## config.mk

```make
export PLATFORM = asap7
export DESIGN_NAME = rv32_mem
export DESIGN_NICKNAME = d
export VERILOG_FILES = /design/src/rtl/rv32_mem_pkg.sv /design/src/rtl/rv32_mem_align.sv /design/src/rtl/rv32_mem.sv
export SDC_FILE = /design/constraint.sdc
export NUM_CORES = 1
export LEC_CHECK = 0
export ABC_CLOCK_PERIOD_IN_PS = 330
export CAP_MARGIN = 30
export CORE_MARGIN = 1
export CORE_UTILIZATION = 40
export CORNER = BC
export DETAILED_ROUTE_END_ITERATION = 10
export DONT_BUFFER_PORTS = 1
export PLACE_DENSITY = 0.71
export SYNTH_ARGS = -nofsm -noshare
export SYNTH_HDL_FRONTEND = slang
export SYNTH_HIERARCHICAL = 1
export SYNTH_MINIMUM_KEEP_SIZE = 0
export SYNTH_SLANG_ARGS = --single-unit
export TNS_END_PERCENT = 10
```

## constraint.sdc

```tcl
# times in ps, capacitances in fF
create_clock -name clk -period 330 [get_ports clk]
set_input_delay 49.5 -clock clk [delete_from_list [all_inputs] [get_ports clk]]
set_output_delay 49.5 -clock clk [all_outputs]
set_load 1 [all_outputs]
```

## src/rtl/rv32_mem_pkg.sv

```systemverilog
// ============================================================================
// Module      : rv32_mem_pkg
// Description : Shared encodings for the rv32 memory stage: access widths,
//               branch ops, FSM states and the branch resolution helper.
// Revision    : 1.0 - initial release
// ============================================================================
`default_nettype none

package rv32_mem_pkg;

  localparam logic [1:0] RV32_MEM_WIDTH_BYTE = 2'd0;
  localparam logic [1:0] RV32_MEM_WIDTH_HALF = 2'd1;
  localparam logic [1:0] RV32_MEM_WIDTH_WORD = 2'd2;

  localparam logic [1:0] RV32_BRANCH_OP_NEVER    = 2'd0;
  localparam logic [1:0] RV32_BRANCH_OP_ZERO     = 2'd1;
  localparam logic [1:0] RV32_BRANCH_OP_NON_ZERO = 2'd2;
  localparam logic [1:0] RV32_BRANCH_OP_ALWAYS   = 2'd3;

  typedef enum logic [0:0] {
    RV32_MEM_STATE_IDLE = 1'b0,
    RV32_MEM_STATE_WAIT = 1'b1
  } rv32_mem_state_e;

  function automatic logic rv32_branch_taken(input logic [1:0] op, input logic non_zero);
    logic taken;
    taken = 1'b0;
    case (op)
      RV32_BRANCH_OP_ZERO:     taken = !non_zero;
      RV32_BRANCH_OP_NON_ZERO: taken = non_zero;
      RV32_BRANCH_OP_ALWAYS:   taken = 1'b1;
      default:                 taken = 1'b0;
    endcase
    return taken;
  endfunction

endpackage

`default_nettype wire

```

## src/rtl/rv32_mem_align.sv

```systemverilog
// ============================================================================
// Module      : rv32_mem_align
// Description : Load extract/extend, store lane replication, byte-enable mask
//               and misalignment detection for one data-bus access.
// Revision    : 1.0 - initial release
// ============================================================================
`default_nettype none

module rv32_mem_align
  import rv32_mem_pkg::*;
(
  input  logic [1:0]  i_addr_lo,
  input  logic [1:0]  i_width,
  input  logic        i_zero_extend,
  input  logic [31:0] i_store_data,
  input  logic [31:0] i_load_data,
  output logic [31:0] o_load_value,
  output logic [31:0] o_store_value,
  output logic [3:0]  o_byte_mask,
  output logic        o_misaligned
);

  logic [31:0] w_shifted;

  assign w_shifted = i_load_data >> {i_addr_lo, 3'b000};

  // Widths other than byte/half behave as a full word.
  always_comb begin
    o_load_value  = w_shifted;
    o_store_value = i_store_data;
    o_byte_mask   = 4'b1111;
    o_misaligned  = |i_addr_lo;
    case (i_width)
      RV32_MEM_WIDTH_BYTE: begin
        o_load_value  = i_zero_extend ? {24'h0, w_shifted[7:0]}
                                      : {{24{w_shifted[7]}}, w_shifted[7:0]};
        o_store_value = {4{i_store_data[7:0]}};
        o_byte_mask   = 4'b0001 << i_addr_lo;
        o_misaligned  = 1'b0;
      end
      RV32_MEM_WIDTH_HALF: begin
        o_load_value  = i_zero_extend ? {16'h0, w_shifted[15:0]}
                                      : {{16{w_shifted[15]}}, w_shifted[15:0]};
        o_store_value = {2{i_store_data[15:0]}};
        o_byte_mask   = 4'b0011 << i_addr_lo;
        o_misaligned  = i_addr_lo[0];
      end
      default: ;
    endcase
  end

endmodule

`default_nettype wire

```

## src/rtl/rv32_mem.sv

```systemverilog
// ============================================================================
// Module      : rv32_mem
// Description : rv32 memory stage - branch resolution, data-bus handshake with
//               optional timeout, load/store alignment and writeback registers.
// Revision    : 1.0 - initial release
// ============================================================================
`default_nettype none

module rv32_mem
  import rv32_mem_pkg::*;
#(
  parameter int unsigned BUS_TIMEOUT_CYCLES = 0
) (
  input  logic        clk,
  input  logic        reset,
  input  logic        stall_in,
  input  logic        flush_in,
  input  logic        valid_in,
  input  logic        branch_predicted_taken_in,
  input  logic        alu_non_zero_in,
  input  logic        mem_read_in,
  input  logic        mem_write_in,
  input  logic        mem_zero_extend_in,
  input  logic        mem_fence_in,
  input  logic        rd_write_in,
  input  logic [1:0]  mem_width_in,
  input  logic [1:0]  branch_op_in,
  input  logic [4:0]  rd_in,
  input  logic [31:0] result_in,
  input  logic [31:0] rs2_value_in,
  input  logic [31:0] branch_pc_in,
  output logic [31:0] data_address_out,
  output logic        data_read_out,
  output logic        data_write_out,
  output logic [3:0]  data_write_mask_out,
  output logic [31:0] data_write_value_out,
  input  logic [31:0] data_read_value_in,
  input  logic        data_ready_in,
  output logic        stall_out,
  output logic        branch_taken_out,
  output logic        branch_mispredicted_out,
  output logic [31:0] branch_pc_out,
  output logic        valid_out,
  output logic        rd_write_out,
  output logic        bus_error_out,
  output logic [4:0]  rd_out,
  output logic [31:0] rd_value_out
);

  localparam logic [31:0] c_TIMEOUT_LIMIT = BUS_TIMEOUT_CYCLES;
  localparam logic        c_TIMEOUT_EN    = (BUS_TIMEOUT_CYCLES != 0);

  rv32_mem_state_e r_state, w_next_state;
  logic [31:0] r_wait_cnt;
  logic        r_flushed;
  logic [31:0] r_addr, r_store_data;
  logic [1:0]  r_width;
  logic        r_zext, r_read, r_write, r_rd_write;
  logic [4:0]  r_rd;
  logic        r_valid, r_rd_write_o, r_bus_error;
  logic [4:0]  r_rd_o;
  logic [31:0] r_rd_value;

  logic        w_in_wait, w_mem_op, w_raw_misaligned, w_misaligned, w_access;
  logic        w_idle_req, w_req, w_timeout, w_stall, w_retire, w_err, w_taken;
  logic [31:0] w_sel_addr, w_sel_store, w_load_value, w_store_value, w_cap_value;
  logic [1:0]  w_sel_width;
  logic        w_sel_zext, w_sel_read, w_sel_write;
  logic [3:0]  w_mask;

  assign w_in_wait = (r_state == RV32_MEM_STATE_WAIT);

  // While waiting, the bus is driven from the bundle captured at issue so it
  // stays stable even if the upstream registers change (e.g. on a flush).
  assign w_sel_addr  = w_in_wait ? r_addr       : result_in;
  assign w_sel_store = w_in_wait ? r_store_data : rs2_value_in;
  assign w_sel_width = w_in_wait ? r_width      : mem_width_in;
  assign w_sel_zext  = w_in_wait ? r_zext       : mem_zero_extend_in;
  assign w_sel_read  = w_in_wait ? r_read       : mem_read_in;
  assign w_sel_write = w_in_wait ? r_write      : mem_write_in;

  rv32_mem_align u_align (
    .i_addr_lo     (w_sel_addr[1:0]),
    .i_width       (w_sel_width),
    .i_zero_extend (w_sel_zext),
    .i_store_data  (w_sel_store),
    .i_load_data   (data_read_value_in),
    .o_load_value  (w_load_value),
    .o_store_value (w_store_value),
    .o_byte_mask   (w_mask),
    .o_misaligned  (w_raw_misaligned)
  );

  // Fences have no store buffer to drain, so they never touch the bus.
  assign w_mem_op     = (mem_read_in | mem_write_in) & !mem_fence_in;
  assign w_misaligned = !w_in_wait & valid_in & w_mem_op & w_raw_misaligned;
  assign w_access     = !w_in_wait & valid_in & w_mem_op & !w_raw_misaligned;
  assign w_idle_req   = w_access & !flush_in & !reset;
  assign w_timeout    = c_TIMEOUT_EN & w_in_wait & !data_ready_in &
                        (r_wait_cnt == (c_TIMEOUT_LIMIT - 32'd1));
  assign w_req        = w_idle_req | w_in_wait;
  assign w_stall      = (w_idle_req & !data_ready_in) |
                        (w_in_wait & !data_ready_in & !w_timeout);

  assign data_address_out     = {w_sel_addr[31:2], 2'b00};
  assign data_read_out        = w_req & w_sel_read;
  assign data_write_out       = w_req & w_sel_write;
  assign data_write_mask_out  = (w_req & w_sel_write) ? w_mask : 4'b0000;
  assign data_write_value_out = w_store_value;
  assign stall_out            = w_stall;

  assign w_taken                 = rv32_branch_taken(branch_op_in, alu_non_zero_in);
  assign branch_taken_out        = valid_in & !flush_in & w_taken;
  assign branch_mispredicted_out = valid_in & !flush_in & (w_taken != branch_predicted_taken_in);
  assign branch_pc_out           = branch_pc_in;

  always_comb begin
    w_next_state = r_state;
    case (r_state)
      RV32_MEM_STATE_IDLE: if (w_idle_req && !data_ready_in) w_next_state = RV32_MEM_STATE_WAIT;
      RV32_MEM_STATE_WAIT: if (data_ready_in || w_timeout)  w_next_state = RV32_MEM_STATE_IDLE;
      default:             w_next_state = RV32_MEM_STATE_IDLE;
    endcase
  end

  always_ff @(posedge clk) begin
    if (reset) begin
      r_state    <= RV32_MEM_STATE_IDLE;
      r_wait_cnt <= 32'd0;
      r_flushed  <= 1'b0;
    end else begin
      r_state    <= w_next_state;
      r_wait_cnt <= w_in_wait ? r_wait_cnt + 32'd1 : 32'd0;
      r_flushed  <= w_in_wait & (r_flushed | flush_in);
    end
  end

  always_ff @(posedge clk) begin
    if (!w_in_wait) begin
      r_addr       <= result_in;
      r_store_data <= rs2_value_in;
      r_width      <= mem_width_in;
      r_zext       <= mem_zero_extend_in;
      r_read       <= mem_read_in;
      r_write      <= mem_write_in;
      r_rd         <= rd_in;
      r_rd_write   <= rd_write_in;
    end
  end

  // A flush seen at any point of a wait turns the eventual completion into a bubble.
  assign w_retire    = w_in_wait ? ((data_ready_in | w_timeout) & !r_flushed & !flush_in)
                                 : (valid_in & !flush_in & !w_stall);
  assign w_err       = w_in_wait ? w_timeout : w_misaligned;
  assign w_cap_value = w_sel_read ? w_load_value : w_sel_addr;

  always_ff @(posedge clk) begin
    if (reset) begin
      r_valid      <= 1'b0;
      r_rd_write_o <= 1'b0;
      r_bus_error  <= 1'b0;
      r_rd_o       <= 5'd0;
      r_rd_value   <= 32'd0;
    end else if (!stall_in) begin
      if (w_retire) begin
        r_valid      <= 1'b1;
        r_rd_write_o <= (w_in_wait ? r_rd_write : rd_write_in) & !w_err;
        r_bus_error  <= w_err;
        r_rd_o       <= w_in_wait ? r_rd : rd_in;
        r_rd_value   <= w_cap_value;
      end else begin
        r_valid      <= 1'b0;
        r_rd_write_o <= 1'b0;
        r_bus_error  <= 1'b0;
      end
    end
  end

  assign valid_out     = r_valid;
  assign rd_write_out  = r_rd_write_o;
  assign bus_error_out = r_bus_error;
  assign rd_out        = r_rd_o;
  assign rd_value_out  = r_rd_value;

endmodule

`default_nettype wire
```

==> flow_summary.yaml, run 1 <==
floorplanning:
  die_x_um: 17.5
  start_util_pct: 40.5
  die-area_um2: 307
  core_area_um2: 238
  core.rowCount: 57
  die_h_um: 17.5
  io_pins: 295
final_layout:
  final_common_cell: "AO21x1"
  drive_above_1_share_pct: 40.6
  layout.nets: 967
  final_cell_mix: "AO21x1 (122), DFFHQNx1 (117), NAND2x1 (107), BUFx2 (76), OA21x2 (75)"
  n_antenna_cell: 0
  area_growth_pct: 7.51
synthesis:
  syn_area_um2: 96.3
  syn_area_per_cell_um2: 0.117
  synth_async_sr_flop_share_pct: 0
  yosysWarnings: 33
  ys_seq_elements: 117
  yosys-top-cells-area: "DFFHQNx1 (35%), AO21x1 (11%), NAND2x1 (9.7%), BUFx2 (8.6%), OA21x2 (7.9%)"
  ys_types: 32
  synth_top_area_share_pct: 35.4
  syn_inst: 821
  yosys.area.top_type: "DFFHQNx1"
  yosysSeqAreaShare_pct: 35.4
  synthFlopType: "DFFHQNx1"
worst_setup_path:
  crit_type: "flop to output port"
  crit_path_frequent_cell: "OA21x2"
  cp_slowest_cell: "DFFHQNx1"
  r2r_start: "r_state$_SDFF_PP0_"
  end_kind: "output port"
  cp.required_ps: 281
  path_cells: "BUFx3, INVx5, NAND2x1, OA21x2, AO21x1, OA21x2, OR3x4, OA21x2, AOI211x1, AND2x2"
  crit_arrival_ps: 278
  startpoint: "r_state$_SDFF_PP0_"
  cp-start-kind: "flop"
  crit_fanout: 10
  slowest_delay_ps: 40
placed_design:
  io_buffers: 0
  gp_congestion: 0.603
  hpwl_um: 1700
sta:
  hold_ws_ps: 3.33
  rsz0062_at_grt: "true"
  finalHoldViolations: 0
  fin_worst_skew_ps: 3.65
  max_slew.worst_pin.slew_ps: 145
  slew_violations: 0
  finalSetupTns_ps: 0
  setup_viol: 0
  slew_headroom_pct: 54.6
  period_share_pct: 99.3
  fmax_mhz: 3050
  period_minus_slack_ps: 328
detailed_routing:
  vias: 6977
  wl_um: 2310
  drtAntennaViolNets: 0
  drc: 0
  wl_per_cell_um: 2.44
  first_iter_violations: 205
  vias_per_cell: 7.39
  dr.pass1.iters: 4
clocking:
  numCtsBuffers: 17
  cts-htree-levels: 4
  clock_sinks: 117
  clkLatencyLatePin_ps: 62
  cts_buffer_depth: 2
  clock-root-buffer: "BUFx4"
  clkSlewWorstSetupHoldPaths_ps: 12
  cts_tree: "done"
hold_path:
  hp-class: "primary input to flop"
  hold_start: "rs2_value_in[30]"
pwr:
  pwr-share-comb_pct: 15.6
  internal-power_mw: 1.07
  leakage_nw: 66.5
  power.switching_mw: 0.385
  p_per_area_mw_per_mm2: 14100
  ir_drop_mv: 5.38
  p_clk_share_pct: 45.3
  p_seq_share_pct: 39.1
  swShare_pct: 26.4
global_route:
  grt_pass1_wl_um: 3400
  grt_pass1_vias: 6460
  grt_use_total_pct: 8.81
  globalRouteOverflowTotal: 0
  grt_max_degree: 52
outcome:
  outcome: "complete, no violations"
job:
  drv_cap: 0
[worst max-delay path, delay by kind of cell, from the launching register on]
family / cells / cell delay (ps)
AOI/OAI and AO/OA: 5 / 87
buffers and inverters: 2 / 28
DFF: 1 / 40
and+or+nand+nor: 3 / 60
[power by group through the flow]
stage | Sequential [mW] | Clock [mW] | Combinational, mW
floorplan | 0.583 | 0 | 0.214
global placement | 0.584 | 0 | 0.204
detailed placement | 0.585 | 0 | 0.204
CTS | 0.570 | 0.666 | 0.226
global route | 0.571 | 0.686 | 0.238
finish | 0.570 | 0.661 | 0.228
[cell families (layout without fill, tap and decap cells)]
kind of cell | after synthesis | in the layout | synth area share (%)
buffers and inverters | 186 | 194 | 13.4
AO/OA/AOI/OAI | 256 | 256 | 26.8
other | 1 | 2 | 0.0454
flip-flops | 117 | 117 | 35.4
XOR/XNOR | 1 | 1 | 0.167
AND/OR/NAND/NOR | 260 | 260 | 24.2
[path summary, 6_finish.rpt]
kind / endpoint / slack, ps / depth (start not counted)
worst max-delay path: data_write_mask_out[1] / 2 / 10
worst min-delay path: r_store_data[30]$_DFF_P_ / 3 / 2
worst max register to register: rd_value_out[25]$_SDFFE_PP0P_ / 29 / 12
worst min register to register: r_store_data[30]$_DFF_P_ / 42 / 2
[cells in the mapped netlist, types with 5 or more instances]
cell type,number
BUFx4f,5
NOR2x1,9
DFFHQNx1,117
NAND2x1,107
AND3x1,52
OA21x2,75
OR2x2,10
AO221x1,16
AND2x2,71
INVx1,54
BUFx6f,6
BUFx3,5
OA211x2,35
AO21x1,122
BUFx2,113
[stage by stage]
stage	cells	power, mW	utilization [%]	instance area [um2]	setup slack [ps]
2_1_floorplan	822	0.797	-	97.3	0.665
3_3_place_gp	828	0.788	38.4	91.4	29.9
3_5_place_dp	828	0.789	38.4	91.4	27.9
4_1_cts	937	1.46	43.3	103	0.990
5_1_grt	944	1.50	43.6	104	-7.05
6_report	944	1.46	43.6	104	2.45
[cell type report]
class,count,area [um2]
multi-input combinational,517,49.3
clock inverter,11,1.44
timing repair buffer,106,8.37
clock buffer,21,4.39
tie,2,0.0875
tap,114,3.32
sequential,117,34.1
inverter,56,2.52
fill,1164,134
[metal layers]
metal  global-route usage, %  vias to the layer above  wire length (um)
M6                     0.143                        2                 2
M5                      3.96                       20               180
M7                         0                        -                 0
M4                      5.61                      184               339
M1                         -                     2674                 -
M3                      16.0                      536               982
M2                      18.1                     3561               801
[what timing repair did]
action	in CTS	in global routing
pin swaps	1	1
endpoints found under the hold margin	73	3
endpoints found under the setup margin	5	14
setup buffers	4	4
gates resized for setup	3	2
hold buffers	73	3
[registers in the layout (all words and copies together) (netlist names), 2 cells and up]
register	flops
rd_value_out	32
r_addr	32
r_width	2
rd_out	5
r_store_data	32
r_rd	5
(Power assumes the default switching activity.)
==> run 2, diff against run 1 <==
==> constraint.sdc (replaced) <==
# times in ps, capacitances in fF
create_clock -name clk -period 330 [get_ports clk]
set_input_delay 99 -clock clk [delete_from_list [all_inputs] [get_ports clk]]
set_output_delay 99 -clock clk [all_outputs]
set_load 1 [all_outputs]
==> flow_summary.yaml, run 2 (synthesis results as in run 1) <==
outcome:
  outcome: "finished with violations"
  violations: "setup timing"
clocking:
  clock-root-buffer: "BUFx4"
  cts-htree-levels: 4
  clkSlewWorstSetupHoldPaths_ps: 12
  clock_sinks: 117
  numCtsBuffers: 17
  clkLatencyLatePin_ps: 62
  ctsHoldBuffers: 0
  cts_buffer_depth: 2
  cts_tree: "done"
pwr:
  ir_drop_mv: 5.16
  power_mw: 1.57
  p_clk_share_pct: 50.5
  power.switching_mw: 0.398
  p_per_area_mw_per_mm2: 15700
  swShare_pct: 25.3
  pwr-share-comb_pct: 13.3
  leakage_nw: 66.1
  internal-power_mw: 1.18
  p_seq_share_pct: 36.2
sta:
  slew_violations: 0
  fin_ws_ps: -40.1
  finalHoldViolations: 0
  period_share_pct: 112
  finalSetupTns_ps: -575
  fmax_mhz: 2700
  fin_worst_skew_ps: 4.01
  period_minus_slack_ps: 370
  hold_ws_ps: 40.3
  rsz0062_at_grt: "true"
  setup_viol: 41
  max_slew.worst_pin.slew_ps: 99.4
  slew_headroom_pct: 68.9
final_layout:
  area_growth_pct: 4.39
  layout.nets: 896
  final_cell_mix: "AO21x1 (122), DFFHQNx1 (116), NAND2x1 (105), OA21x2 (75), AND2x2 (71)"
  final_common_cell: "AO21x1"
  fillerInstances: 1224
  finish.utilization_pct: 42.3
  n_antenna_cell: 0
  drive_above_1_share_pct: 35.7
hold_path:
  min_path_cells: 1
  min_to: "r_rd[0]$_DFF_P_"
  hp-class: "primary input to flop"
  hold_start: "rd_in[0]"
global_route:
  grt_pass1_vias: 6108
  grt_pass1_wl_um: 3290
  grt_use_total_pct: 8.63
  grt_max_degree: 46
  globalRouteOverflowTotal: 0
detailed_routing:
  wl_m4_um: 342
  routed-wl-m3_um: 894
  vias: 6657
  wl_per_cell_um: 2.59
  drc: 0
  wl_um: 2260
  dr.pass1.iters: 4
  first_iter_violations: 210
  drt-m2-wl_um: 801
  drtAntennaViolNets: 0
  vias_per_cell: 7.63
floorplanning:
  core_area_um2: 238
  core.rowCount: 57
  die_h_um: 17.5
  die-area_um2: 307
  io_pins: 295
  die_x_um: 17.5
  start_util_pct: 40.5
worst_setup_path:
  r2r_start: "r_state$_SDFF_PP0_"
  cp-start-kind: "flop"
  crit_type: "flop to output port"
  crit_arrival_ps: 271
  r2r_cells: 12
  timing.rr.end: "rd_value_out[26]$_SDFFE_PP0P_"
  crit_fanout: 5
  slowest_delay_ps: 48
  cp.required_ps: 231
  reg2reg_slack_ps: 20
  cp_slowest_cell: "DFFHQNx2"
  path_cells: "BUFx3, NOR2x1, AO21x1, AO21x1, OA21x2, OR3x4, OA21x2, AOI211x1, AND2x2"
  end_kind: "output port"
placed_design:
  gp_congestion: 0.574
  hpwl_um: 1700
  io_buffers: 0
job:
  drv_cap: 0
run 2: power by group through the flow:
| stage | Combinational, mW | Clock (mW) | Sequential, mW |
|---|---|---|---|
| after floorplan | 0.215 | 0 | 0.583 |
| after global placement | 0.207 | 0 | 0.584 |
| after detailed placement | 0.208 | 0 | 0.585 |
| after CTS | 0.210 | 0.800 | 0.570 |
| after global routing | 0.219 | 0.821 | 0.571 |
| final | 0.209 | 0.794 | 0.570 |
run 2: what timing repair did:
action,CTS,global route
gates cloned,1,0
setup buffers,1,3
pin swaps,2,1
endpoints found under the setup margin,61,53
resized for setup,14,10
run 2: area by class of cell:
| type | count | area [um2] | area share [%] |
|---|---|---|---|
| repair buffers | 34 | 3.62 | 3.60 |
| clock inverters | 9 | 1.66 | 1.65 |
| clock buffers | 23 | 5.58 | 5.55 |
| multi-input cells | 517 | 49.6 | 49.3 |
| repair inverters | 1 | 0.0583 | 0.0580 |
| tie cells | 2 | 0.0875 | 0.0870 |
| well taps | 114 | 3.32 | 3.31 |
| inverters | 56 | 2.52 | 2.51 |
| flip-flops and latches | 117 | 34.1 | 33.9 |
run 2: critical path, delay by kind of cell, from the launching register on:
family / cells / cell delay [ps]
AOI/OAI and AO/OA: 5 / 87
and+or+nand+nor: 3 / 57
DFF: 1 / 48
buffers and inverters: 1 / 18
run 2: routing by layer:
metal  vias to the layer above  part of all wire [%]  global-route usage (%)
M5                          16                   9.6                    5.02
M4                         186                    15                    5.84
M3                         495                    40                    14.5
M2                        3428                    35                    17.7
M6                           0                 0.044                   0.164
M1                        2532                     -                       -
M7                           -                     0                       0
run 2: metrics by stage:
step                setup slack (ps)  area [um2]  std cells
global placement               -5.33        92.1        836
global route                   -47.6         101        873
finish                         -40.1         101        873
detailed placement             -5.57        92.1        836
floorplan                      -53.1        97.5        822
CTS                            -41.2        99.8        870
run 2: worst max-delay path by stage:
stage | start | end | slack [ps] | cells after the start
floorplan | result_in[0] | data_write_mask_out[0] | -53 | 10
global placement | result_in[0] | data_write_mask_out[3] | -5 | 7
detailed placement | result_in[0] | data_write_mask_out[3] | -6 | 7
global route | r_state$_SDFF_PP0_ | data_write_mask_out[2] | -48 | 9
CTS | r_state$_SDFF_PP0_ | data_write_mask_out[3] | -41 | 9
finish | r_state$_SDFF_PP0_ | data_write_mask_out[3] | -40 | 9
==> run 3, diff against run 2 <==
--- a/config.mk
+++ b/config.mk
@@ -13,6 +13,7 @@
 export DETAILED_ROUTE_END_ITERATION = 10
 export DONT_BUFFER_PORTS = 1
 export PLACE_DENSITY = 0.71
+export SETUP_SLACK_MARGIN = 20.0
 export SYNTH_ARGS = -nofsm -noshare
 export SYNTH_HDL_FRONTEND = slang
 export SYNTH_HIERARCHICAL = 1
==> flow_summary.yaml, run 3 (synthesis results as in run 1) <==
outcome:
  outcome: "finished with violations"
  violations: "setup timing"
floorplanning:
  io_pins: 295
  core.rowCount: 57
  core_area_um2: 238
  die_x_um: 17.5
  die_h_um: 17.5
  die-area_um2: 307
  start_util_pct: 40.5
detailed_routing:
  routed-wl-m3_um: 904
  first_iter_violations: 161
  wl_m4_um: 341
  vias_per_cell: 7.61
  wl_um: 2260
  top_layer: "M6"
  drt-m2-wl_um: 799
  drtAntennaViolNets: 0
  drc: 0
  vias: 6647
  wl_per_cell_um: 2.59
  dr.pass1.iters: 4
job:
  drv_cap: 0
pwr:
  leakage_nw: 66.8
  ir_drop_mv: 5.16
  p_per_area_mw_per_mm2: 15600
worst_setup_path:
  cp_slowest_cell: "DFFHQNx2"
  cp.required_ps: 231
  slowest_delay_ps: 48
  end_kind: "output port"
  worst-path-buf-inv: 1
  crit_fanout: 5
  crit_arrival_ps: 271
  crit_type: "flop to output port"
  path_cells: "BUFx3, NOR2x1, AO21x1, AO21x1, OA21x2, OR3x4, OA21x2, AOI211x1, AND2x2"
  cp-start-kind: "flop"
  cp_top_family: "compound AO/OA/AOI/OAI gates"
sta:
  fin_worst_skew_ps: 4.28
  finalHoldViolations: 0
  fin_ws_ps: -40.3
  slew_violations: 0
  period_share_pct: 112
  slew_headroom_pct: 70.3
  finalSetupTns_ps: -769
  rsz0062_at_grt: "true"
  fmax_mhz: 2700
  period_minus_slack_ps: 370
  max_slew.worst_pin.slew_ps: 95.0
  setup_viol: 42
hold_path:
  hp-class: "primary input to flop"
final_layout:
  final_cell_area_um2: 101
  drive_above_1_share_pct: 36.2
  instances_no_fill: 874
  layout.nets: 897
  finish.utilization_pct: 42.5
  final_common_cell: "AO21x1"
  area_growth_pct: 4.87
  n_antenna_cell: 0
  final_cell_mix: "AO21x1 (122), DFFHQNx1 (116), NAND2x1 (102), OA21x2 (75), AND2x2 (71)"
clocking:
  clock_sinks: 117
  cts-htree-levels: 4
  cts_buffer_depth: 2
  clkSlewWorstSetupHoldPaths_ps: 12
  cts_tree: "done"
  numCtsBuffers: 17
  clkLatencyLatePin_ps: 62
  ctsHoldBuffers: 0
  clock-root-buffer: "BUFx4"
global_route:
  grt_use_total_pct: 8.63
  grt_pass1_wl_um: 3290
  grt_max_degree: 46
  globalRouteOverflowTotal: 0
  grt_pass1_vias: 6108
placed_design:
  preCtsSetupSlack_ps: -5.57
  dp.cells: 836
  io_buffers: 0
  gp_congestion: 0.574
  hpwl_um: 1700
  place_area_um2: 92.1
run 3: power breakdown:
group | switching, mW | leakage, nW | total (mW) | internal [mW]
Combinational | 0.101 | 42.2 | 0.210 | 0.109
Clock | 0.283 | 6.35 | 0.794 | 0.512
Sequential | 0.0155 | 18.2 | 0.571 | 0.555
run 3: stage by stage:
step	power [mW]	hold WS, ps
final	1.57	40.5
after global routing	1.61	35.9
after CTS	1.58	37.7
after detailed placement	0.792	41.1
after global placement	0.791	41.0
after floorplan	0.798	39.9
run 3: layer usage:
layer,GRT usage (%),vias to the layer above
M7,0,-
M6,0.164,0
M5,5.02,16
M4,5.84,182
M3,14.5,466
M2,17.7,3449
M1,-,2534
run 3: final cells by class:
class / count / area (um2)
fillers: 1226 / 137
multi-input cells: 517 / 49.7
flip-flops and latches: 117 / 34.1
clock buffers: 23 / 5.58
repair buffers: 35 / 3.91
well taps: 114 / 3.32
inverters: 56 / 2.52
clock inverters: 9 / 1.66
tie cells: 2 / 0.0875
repair inverters: 1 / 0.0583
run 3: worst register-to-register path, delay by kind of cell, from the launching register on:
kind	cells	stage delay, ps
AND/OR/NAND/NOR	2	26
flip-flops	1	48
buffers and inverters	4	100
AO/OA/AOI/OAI	6	134
run 3: worst paths after layout:
kind,from,to,slack [ps],depth (start not counted)
max,r_state$_SDFF_PP0_,data_write_mask_out[3],-40,9
min,rd_in[0],r_rd[0]$_DFF_P_,41,1
max reg2reg,r_state$_SDFF_PP0_,rd_value_out[26]$_SDFFE_PP0P_,19,12
min reg2reg,r_store_data[26]$_DFF_P_,r_store_data[26]$_DFF_P_,41,2
run 3: repair_timing:
item,in CTS,in global routing
pin swaps,2,3
endpoints found under the hold margin,0,0
endpoints found under the setup margin,75,88
resized for setup,14,17
setup buffers,1,4
gates cloned,1,0
